[src/rtl/c_incr_wrap_if.sv]
// Bundles the incrementer's data and counter signals; master drives inputs, slave is the block.
interface c_incr_wrap_if #(
  parameter int unsigned Width = 4
);
  logic [Width-1:0] data_in;
  logic [Width-1:0] data_out;
  logic             wrap;
  logic             range_err;
  logic             advance;
  logic [Width-1:0] count_out;
  logic             count_wrap;

  modport master (
    output data_in,
    output advance,
    input  data_out,
    input  wrap,
    input  range_err,
    input  count_out,
    input  count_wrap
  );

  modport slave (
    input  data_in,
    input  advance,
    output data_out,
    output wrap,
    output range_err,
    output count_out,
    output count_wrap
  );
endinterface

[src/rtl/c_incr_wrap.sv]
// Wrap-around modulo incrementer over [MinValue, MaxValue], with a registered counter
// stepping through the same sequence.
module c_incr_wrap #(
  parameter int unsigned Width    = 4,
  parameter int unsigned MinValue = 4,
  parameter int unsigned MaxValue = 7
) (
  input logic          clk,
  input logic          reset,
  c_incr_wrap_if.slave bus
);

  if (Width < 1 || Width > 31 || MinValue > MaxValue || MaxValue > (2 ** Width) - 1) begin : g_bad
    $error("c_incr_wrap: need 0 <= MinValue <= MaxValue <= 2**Width-1");
  end

  localparam int               MinI = int'(MinValue);
  localparam int               MaxI = int'(MaxValue);
  localparam logic [Width-1:0] MinV = Width'(MinValue);

  // Compared as int so a zero MinValue or full-scale MaxValue never yields a constant compare.
  function automatic logic out_of_range(input logic [Width-1:0] v);
    return (int'(32'(v)) < MinI) || (int'(32'(v)) > MaxI);
  endfunction

  function automatic logic at_max(input logic [Width-1:0] v);
    return int'(32'(v)) == MaxI;
  endfunction

  // Max is tested before the +1, so the addition can never overflow.
  function automatic logic [Width-1:0] succ(input logic [Width-1:0] v);
    logic [Width-1:0] r;
    if (out_of_range(v) || at_max(v)) begin
      r = MinV;
    end else begin
      r = v + Width'(1);
    end
    return r;
  endfunction

  logic [Width-1:0] count_q, count_d;

  always_comb begin
    bus.data_out  = succ(bus.data_in);
    bus.range_err = out_of_range(bus.data_in);
    bus.wrap      = at_max(bus.data_in);
  end

  always_comb begin
    count_d = count_q;
    if (bus.advance) begin
      count_d = succ(count_q);
    end
  end

  always_ff @(posedge clk) begin
    if (reset) begin
      count_q <= MinV;
    end else begin
      count_q <= count_d;
    end
  end

  assign bus.count_out  = count_q;
  assign bus.count_wrap = at_max(count_q);

endmodule

[src/flat_wrapper.sv]
// flat-port wrapper written by rule: the top's interface ports become plain ports
module c_incr_wrap_flat 
#(
  parameter int unsigned Width    = 4,
  parameter int unsigned MinValue = 4,
  parameter int unsigned MaxValue = 7
)
  (clk, reset, bus_data_in, bus_advance, bus_data_out, bus_wrap, bus_range_err, bus_count_out, bus_count_wrap);
  c_incr_wrap_if #(.Width(Width)) bus_i ();
  input logic clk;
  input logic reset;
  input wire logic [$bits(bus_i.data_in)-1:0] bus_data_in;
  input wire logic [$bits(bus_i.advance)-1:0] bus_advance;
  output wire logic [$bits(bus_i.data_out)-1:0] bus_data_out;
  output wire logic [$bits(bus_i.wrap)-1:0] bus_wrap;
  output wire logic [$bits(bus_i.range_err)-1:0] bus_range_err;
  output wire logic [$bits(bus_i.count_out)-1:0] bus_count_out;
  output wire logic [$bits(bus_i.count_wrap)-1:0] bus_count_wrap;
  assign bus_i.data_in = bus_data_in;
  assign bus_i.advance = bus_advance;
  assign bus_data_out = bus_i.data_out;
  assign bus_wrap = bus_i.wrap;
  assign bus_range_err = bus_i.range_err;
  assign bus_count_out = bus_i.count_out;
  assign bus_count_wrap = bus_i.count_wrap;
  c_incr_wrap #(.Width(Width), .MinValue(MinValue), .MaxValue(MaxValue)) u_core (.clk(clk), .reset(reset), .bus(bus_i));
endmodule
[config.mk]
export PLATFORM = ihp-sg13g2
export DESIGN_NAME = c_incr_wrap_flat
export DESIGN_NICKNAME = d
export VERILOG_FILES = /design/src/rtl/c_incr_wrap_if.sv /design/src/rtl/c_incr_wrap.sv /design/src/flat_wrapper.sv
export SDC_FILE = /design/constraint.sdc
export NUM_CORES = 1
export LEC_CHECK = 0
export BUFFER_PORTS_ARGS = -buffer_cell sg13g2_buf_1
export CAP_MARGIN = 20
export CORE_AREA = 25 25 88 91
export DETAILED_ROUTE_END_ITERATION = 7
export DIE_AREA = 0 0 113 116
export PLACE_DENSITY = 0.35
export SETUP_SLACK_MARGIN = 0.3
export SLEW_MARGIN = 20
export SYNTH_ARGS = -nofsm -noshare
export SYNTH_HDL_FRONTEND = slang
export SYNTH_SLANG_ARGS = --single-unit
[constraint.sdc]
create_clock -name clk -period 1 [get_ports clk]
set_clock_uncertainty 0.2 [all_clocks]
set_input_delay 0.25 -clock clk [delete_from_list [all_inputs] [get_ports clk]]
set_output_delay 0.25 -clock clk [all_outputs]
set_load 0.02 [all_outputs]
==> flow_metrics.tcl, run 1 <==
set metrics [dict create \
    fp.dieArea_um2 13100 \
    hold_viol 0 \
    yosysTopAreaCell "dfrbpq_1" \
    die_height_um 116 \
    wirelength_mm 1.00 \
    cts_buffers 3 \
    grt_pass1_wl_mm 1.43 \
    outcome "finished, violations left" \
    worstPathMaxFanout 4 \
    critPathLaunch "bus_data_in[3]" \
    largest_reg_flops 2 \
    cap_violations 0 \
    cp.depth 4 \
    rows 17 \
    min_path_type "input pin to flop" \
    numPlacedInstances 35 \
    critPathLaunchType "input pin" \
    synth.distinct_cells 12 \
    cp_slowest_cell "nand2b_2" \
    drc 0 \
    core_area_um2 4010 \
    vdd_ir_drop_max_uv 502 \
    track_usage_pct 1.11 \
    syn_avg_cell_area_um2 13.1 \
    vias_per_cell 3.44 \
    setup_ws_ns -0.0513 \
    violations "setup timing" \
    io-pin-count 18 \
    finalSetupViolCount 4 \
    clock_latency_ns 0.12 \
    endpoint_kind "output pin" \
    grt_pass1_vias 191 \
    criticalPathCategory "input pin to output pin" \
    slowest_delay_ns 0.13 \
    arrival_ns 0.60 \
    layout.cells.non_filler 43 \
    firstDrtPassIters 3 \
    ys_top_cells_by_area "dfrbpq_1 (36%), nor2_1 (13%), buf_1 (11%), xnor2_1 (11%), mux2_1 (6.6%)" \
    cts.sinks 2 \
    ff2ff_setup_slack_ns 0.17 \
    synth_top_cell_area_share_pct 35.5 \
    vias 148 \
    r2r-end "u_core.bus.count_out[1]" \
    grt_util_metal2_pct 3.76 \
    grt-busiest-layer "Metal2" \
    synth_flop_cell "dfrbpq_1" \
    r2r-start "u_core.bus.count_out[1]" \
    drt-wirelength-per-cell_um 23.3 \
    fin_crit_sh_pct 105 \
    clk_pin_slew_ns 0.02 \
    netlist_instances 21 \
    num-nets-final 52 \
    required_ns 0.55 \
    nWellTaps 0 \
    crit_buf_inv 2 \
    antenna_found_initial 0 \
    synth_common_cells "nor2_1 (5), buf_1 (4), dfrbpq_1 (2), xnor2_1 (2)" \
    postCtsHoldBufs 0 \
    p_per_area_nw_per_um2 513 \
    totalPowerFinal_uw 322 \
    metal3_usage_pct 0.980 \
    gr-total-overflow 0 \
    n_antenna_cell 0 \
    finalMaxSlewViolations 0 \
    drv_fanout 0 \
    cts.path.max_buffers 2 \
    ys_seq_elements 2 \
    initial_core_util_pct 6.88 \
    yosysMostFrequentCell "nor2_1" \
    grt_max_degree 5 \
    port_buffers 13 \
    ant_nets 0 \
    yosysWarnings 1 \
    worstMarginPinSlew_ns 0.111 \
    reg2reg_depth 4 \
    tritoncts "done" \
    crit_family "simple AND/OR/NAND/NOR gates" \
    drtIter0Drc 5 \
    syn_to_final_growth_pct 128 \
    fmax_ghz 0.951 \
    grt_use_metal4_pct 0 \
    crit_end "bus_data_out[1]" \
    routabilityCongestion 0.465 \
    netlist_area_um2 276 \
    drive_above_1_share_pct 55.8 \
    grt_setup_unrepaired "yes" \
    htreeDepth 1 \
    p_leak_nw 215 \
    crit_chain "buf_1 > nand2b_2 > nor2_2 > buf_8" \
    yosysSeqAreaShare_pct 35.5 \
    cts_root_buf "buf_2" \
    period_minus_slack_ns 1.05 \
    die_w_um 113 \
    max_slew_margin_pct 95.6 \
]
==> cells by family after synthesis <==
family        synth area share (%)
flops                         35.5
xor+xnor                      10.5
simple gates                  31.6
mux                           6.58
buf+inv                       10.5
other cells                   5.26
==> per-layer routing <==
metal   up-vias  wire length [um]
Metal5        -                 0
Metal4        0                 0
Metal3        0               218
Metal2       50               785
Metal1       98                 -
==> layout by cell type (no fill, tap or decap), types with 2 or more instances in the layout <==
| cell | n |
|---|---|
| buf_2 | 8 |
| buf_1 | 7 |
| buf_8 | 5 |
| tiehi | 4 |
| nor2_2 | 3 |
| xnor2_1 | 2 |
| nor2_1 | 2 |
| tielo | 2 |
| buf_16 | 2 |
| dfrbpq_2 | 2 |
==> final cells by class <==
type	count	area, um2
Sequential cell	2	102
Tie cell	6	43.5
Timing Repair Buffer	19	305
Fill cell	308	3380
Clock buffer	3	27.2
Multi-Input combinational cell	13	151
==> where the power goes <==
part | total [mW] | internal [mW] | switching [mW]
logic | 0.115 | 0.0722 | 0.0431
registers | 0.123 | 0.119 | 0.00364
clock network | 0.0839 | 0.0580 | 0.0257
total | 0.322 | 0.249 | 0.0724
==> per-stage QoR <==
stage	area (um2)	util, %	worst slack [ns]	hold WS, ns	setup TNS (ns)
detailed placement	394	9.82	-0.0768	0.128	-0.246
finish	628	15.7	-0.0513	0.0830	-0.176
global route	628	15.7	-0.0849	0.0906	-0.292
global placement	394	9.82	-0.0694	0.125	-0.229
CTS	523	13.0	-0.0498	0.0661	-0.169
floorplan	321	-	0.0165	0.106	0
==> what timing repair did <==
item                                    4_1_cts  5_1_grt
setup buffers                                 2        3
pin swaps                                     3        1
resized for setup                            13        8
endpoints found under the setup margin        8        9
==> how the worst min path moves through the flow <==
stage,startpoint,endpoint,slack (ns),cells past startpoint
finish,reset,u_core.bus.count_out[0],0.08,2
global route,reset,u_core.bus.count_out[0],0.09,2
CTS,reset,u_core.bus.count_out[0],0.07,2
detailed placement,u_core.bus.count_out[0],u_core.bus.count_out[0],0.13,2
global placement,u_core.bus.count_out[0],u_core.bus.count_out[0],0.13,2
floorplan,reset,u_core.bus.count_out[0],0.11,1
==> worst reg2reg max path: stages (launching register included) <==
cell	delay [ns]
dfrbpq_2	0.19
buf_2	0.08
buf_2	0.07
nor2b_2	0.08
mux2_1	0.10
Power figures use the tool's default switching activity.
==> run 2: changes to the inputs <==
- PLACE_DENSITY: 0.35 -> 0.36
==> flow_metrics.tcl, run 2 (synthesis gave the netlist of run 1 again) <==
set metrics [dict create \
    finalSetupViolCount 4 \
    drc 0 \
    fin_util_pct 16.6 \
    n_antenna_cell 0 \
    combPwrFrac_pct 37.2 \
    wirelength_um 955 \
    num-nets-final 52 \
    internal_power_uw 258 \
    rows 17 \
    pwr-share-seq_pct 37.1 \
    routabilityCongestion 0.472 \
    track_usage_pct 1.09 \
    outcome "finished, violations left" \
    drive_above_1_share_pct 51.2 \
    p_per_area_nw_per_um2 496 \
    p_switching_uw 72.3 \
    grt_max_degree 5 \
    required_ns 0.55 \
    totalPowerFinal_uw 330 \
    arrival_ns 0.60 \
    drt-wirelength-per-cell_um 22.2 \
    fmax_ghz 0.950 \
    worstMarginPinSlew_ns 0.101 \
    firstDrtPassIters 2 \
    die_height_um 116 \
    vias 137 \
    gr-total-overflow 0 \
    worstPathMaxFanout 4 \
    clk_pin_slew_ns 0.02 \
    cts.sinks 2 \
    max_slew_margin_pct 96.0 \
    swShare_pct 21.9 \
    initial_core_util_pct 6.88 \
    num-fill-cells 298 \
    vias_per_cell 3.19 \
    hold_viol 0 \
    min_path_type "input pin to flop" \
    fp.dieArea_um2 13100 \
    finalMaxSlewViolations 0 \
    nWellTaps 0 \
    endpoint_kind "output pin" \
    htreeDepth 1 \
    core_area_um2 4010 \
    clock_latency_ns 0.13 \
    hpwl_um 825 \
    drtIter0Drc 3 \
    die_w_um 113 \
    syn_to_final_growth_pct 141 \
    p_leak_nw 216 \
    p_clk_share_pct 25.8 \
    grt_setup_unrepaired "yes" \
    period_minus_slack_ns 1.05 \
    vdd_ir_drop_max_uv 1520 \
    cts_root_buf "buf_2" \
    criticalPathCategory "input pin to output pin" \
    grt_pass1_wl_mm 1.27 \
    critPathLaunchType "input pin" \
    tritoncts "done" \
    mostFrequentLayoutCells "buf_1 (8), buf_8 (8), tiehi (4), buf_2 (4), nor2_2 (3)" \
    port_buffers 13 \
    cap_violations 0 \
    ant_nets 0 \
    setup_ws_ns -0.0522 \
    drv_fanout 0 \
    antenna_found_initial 0 \
    grt_pass1_vias 146 \
    fin_crit_sh_pct 105 \
    cts_buffers 3 \
    postCtsHoldBufs 0 \
    io-pin-count 18 \
    largest_reg_flops 2 \
    violations "setup timing" \
    cts.path.max_buffers 2 \
]
[run 2: changes by cell type in the layout (fill, tap and decap cells not counted)]
| cell | change |
|---|---|
| buf_8 | +3 |
| nor2b_1 | +1 |
| buf_1 | +1 |
| buf_2 | -4 |
| nor2b_2 | -1 |
[run 2: path summary, 6_finish.rpt]
path / depth (start not counted) / start / to / slack, ns
setup / recovery: 4 / bus_data_in[3] / bus_data_out[1] / -0.05
hold / removal: 2 / reset / u_core.bus.count_out[0] / 0.07
setup reg to reg: 5 / u_core.bus.count_out[0] / u_core.bus.count_out[1] / 0.11
hold reg to reg: 4 / u_core.bus.count_out[1] / u_core.bus.count_out[1] / 0.30
[run 2: final cells by class]
cell class / count / area [um2] / share of cell area, %
multi-input cells: 13 / 147 / 22.1
tie cells: 6 / 43.5 / 6.54
repair buffers: 19 / 347 / 52.0
clock buffers: 3 / 27.2 / 4.09
flip-flops and latches: 2 / 102 / 15.3
[run 2: timing repair]
action                     4_1_cts  5_1_grt
gates resized for setup         11       10
setup buffers                    1        4
setup endpoints to repair        8        9
pin swaps                        2        2
[run 2: metal layers]
layer	wire, um	track usage [%]	up-vias	part of all wire, %
Metal1	-	-	98	-
Metal2	711	3.48	39	74
Metal3	243	1.12	0	25
Metal4	0	0	0	0
Metal5	0	0	-	0
[run 2: critical path: stages]
cell and delay, ns:
buf_8 0.06, nand2b_2 0.13, nor2_2 0.08, buf_8 0.09
[run 2: through the flow]
stage / TNS (ns) / instances / hold slack, ns / instance area [um2] / worst slack (ns)
final: -0.162 / 43 / 0.0686 / 666 / -0.0522
after global placement: -0.213 / 35 / 0.120 / 394 / -0.0726
after CTS: -0.163 / 39 / 0.0669 / 499 / -0.0533
after global routing: -0.265 / 43 / 0.0672 / 666 / -0.0825
after detailed placement: -0.234 / 35 / 0.123 / 394 / -0.0761
after floorplan: 0 / 25 / 0.106 / 321 / 0.0165
[run 2: power groups by stage]
stage          combinational (mW)  clock (mW)  sequential (mW)
2_1_floorplan              0.0310           0            0.128
3_3_place_gp               0.0507           0            0.125
3_5_place_dp               0.0509           0            0.125
4_1_cts                    0.0736      0.0877            0.126
5_1_grt                     0.131      0.0957            0.123
6_report                    0.123      0.0851            0.122
==> run 3: changes to the inputs <==
- RECOVER_POWER: default -> 50
==> flow_metrics.tcl, run 3 (synthesis gave the netlist of run 1 again) <==
set metrics [dict create \
    core_area_um2 4010 \
    cts_buffers 3 \
    io-pin-count 18 \
    initial_core_util_pct 6.88 \
    vias 139 \
    p_switching_uw 71.5 \
    num-nets-final 52 \
    wirelength_um 953 \
    drv_fanout 0 \
    drive_above_1_share_pct 48.8 \
    drtIter0Drc 3 \
    num-fill-cells 299 \
    outcome "finished, violations left" \
    cts.sinks 2 \
    path_common_cell "buf_8" \
    cap_violations 0 \
    p_clk_share_pct 26.4 \
    cts.path.max_buffers 2 \
    gr-total-overflow 0 \
    drc 0 \
    die_w_um 113 \
    layout.cells.non_filler 43 \
    crit_buf_inv 2 \
    slowest_delay_ns 0.13 \
    fp.dieArea_um2 13100 \
    period_minus_slack_ns 1.05 \
    mostFrequentLayoutCells "buf_1 (8), buf_8 (7), buf_2 (5)" \
    drt-wirelength-per-cell_um 22.2 \
    cp_slowest_cell "nand2b_2" \
    tns_ns -0.162 \
    finalMaxSlewViolations 0 \
    ant_nets 0 \
    nWellTaps 0 \
    antenna_found_initial 0 \
    violations "setup timing" \
    htreeDepth 1 \
    combPwrFrac_pct 36.4 \
    grt_setup_unrepaired "yes" \
    fmax_ghz 0.950 \
    criticalPathCategory "input pin to output pin" \
    totalPowerFinal_uw 323 \
    clk_pin_slew_ns 0.02 \
    internal_power_uw 251 \
    critPathLaunchType "input pin" \
    tritoncts "done" \
    whs_ns 0.0686 \
    syn_to_final_growth_pct 136 \
    track_usage_pct 1.09 \
    swShare_pct 22.1 \
    routabilityCongestion 0.472 \
    p_per_area_nw_per_um2 497 \
    vias_per_cell 3.23 \
    die_height_um 116 \
    fin_crit_sh_pct 105 \
    min_path_type "input pin to flop" \
    crit_family "simple AND/OR/NAND/NOR gates" \
    pwr-share-seq_pct 37.3 \
    rows 17 \
    endpoint_kind "output pin" \
    port_buffers 13 \
    arrival_ns 0.60 \
    clock_latency_ns 0.13 \
    firstDrtPassIters 2 \
    n_antenna_cell 0 \
    hpwl_um 825 \
    final_common_cell "buf_1" \
    hold_viol 0 \
    max_slew_margin_pct 96.0 \
    largest_reg_flops 2 \
    finalSetupViolCount 4 \
    grt_max_degree 5 \
    postCtsHoldBufs 0 \
    cts_root_buf "buf_2" \
    vdd_ir_drop_max_uv 1790 \
    setup_ws_ns -0.0522 \
    worstPathMaxFanout 4 \
    worstMarginPinSlew_ns 0.101 \
    grt_pass1_wl_mm 1.27 \
    pre_cts_ws_ns -0.0761 \
    grt_pass1_vias 146 \
    crit_chain "buf_8 > nand2b_2 > nor2_2 > buf_8" \
    required_ns 0.55 \
    numPlacedInstances 35 \
    p_leak_nw 217 \
]
run 3: final cells by class:
cell class / count / area (um2) / share of cell area (%)
Timing Repair Buffer: 19 / 332 / 51.1
Multi-Input combinational cell: 13 / 147 / 22.6
Sequential cell: 2 / 99.8 / 15.4
Tie cell: 6 / 43.5 / 6.70
Clock buffer: 3 / 27.2 / 4.19
run 3: through the flow:
stage                     area [um2]  utilization [%]
after CTS                        499             12.4
after global routing             650             16.2
after floorplan                  321                -
after detailed placement         394             9.82
final                            650             16.2
after global placement           394             9.82
run 3: power groups by stage:
stage                     Clock (mW)  Combinational, mW  Sequential, mW
after floorplan                    0             0.0310           0.128
after global placement             0             0.0507           0.125
after detailed placement           0             0.0509           0.125
after CTS                     0.0877             0.0736           0.126
after global routing          0.0956              0.125           0.121
final                         0.0852              0.117           0.120
run 3: worst paths after layout:
path / start / end / slack, ns / cells after the start
setup / recovery: bus_data_in[3] / bus_data_out[1] / -0.05 / 4
hold / removal: reset / u_core.bus.count_out[0] / 0.07 / 2
setup reg to reg: u_core.bus.count_out[0] / u_core.bus.count_out[1] / 0.08 / 5
hold reg to reg: u_core.bus.count_out[1] / u_core.bus.count_out[1] / 0.30 / 4
run 3: timing repair:
action                     CTS  global route
pin swaps                    2             2
setup buffers                1             4
setup endpoints to repair    8             9
resized for setup           11            10
run 3: layer usage:
layer / track usage (%) / vias to the layer above / wire length (um)
Metal1: - / 98 / -
Metal2: 3.48 / 41 / 707
Metal3: 1.12 / 0 / 245
Metal4: 0 / 0 / 0
Metal5: 0 / - / 0
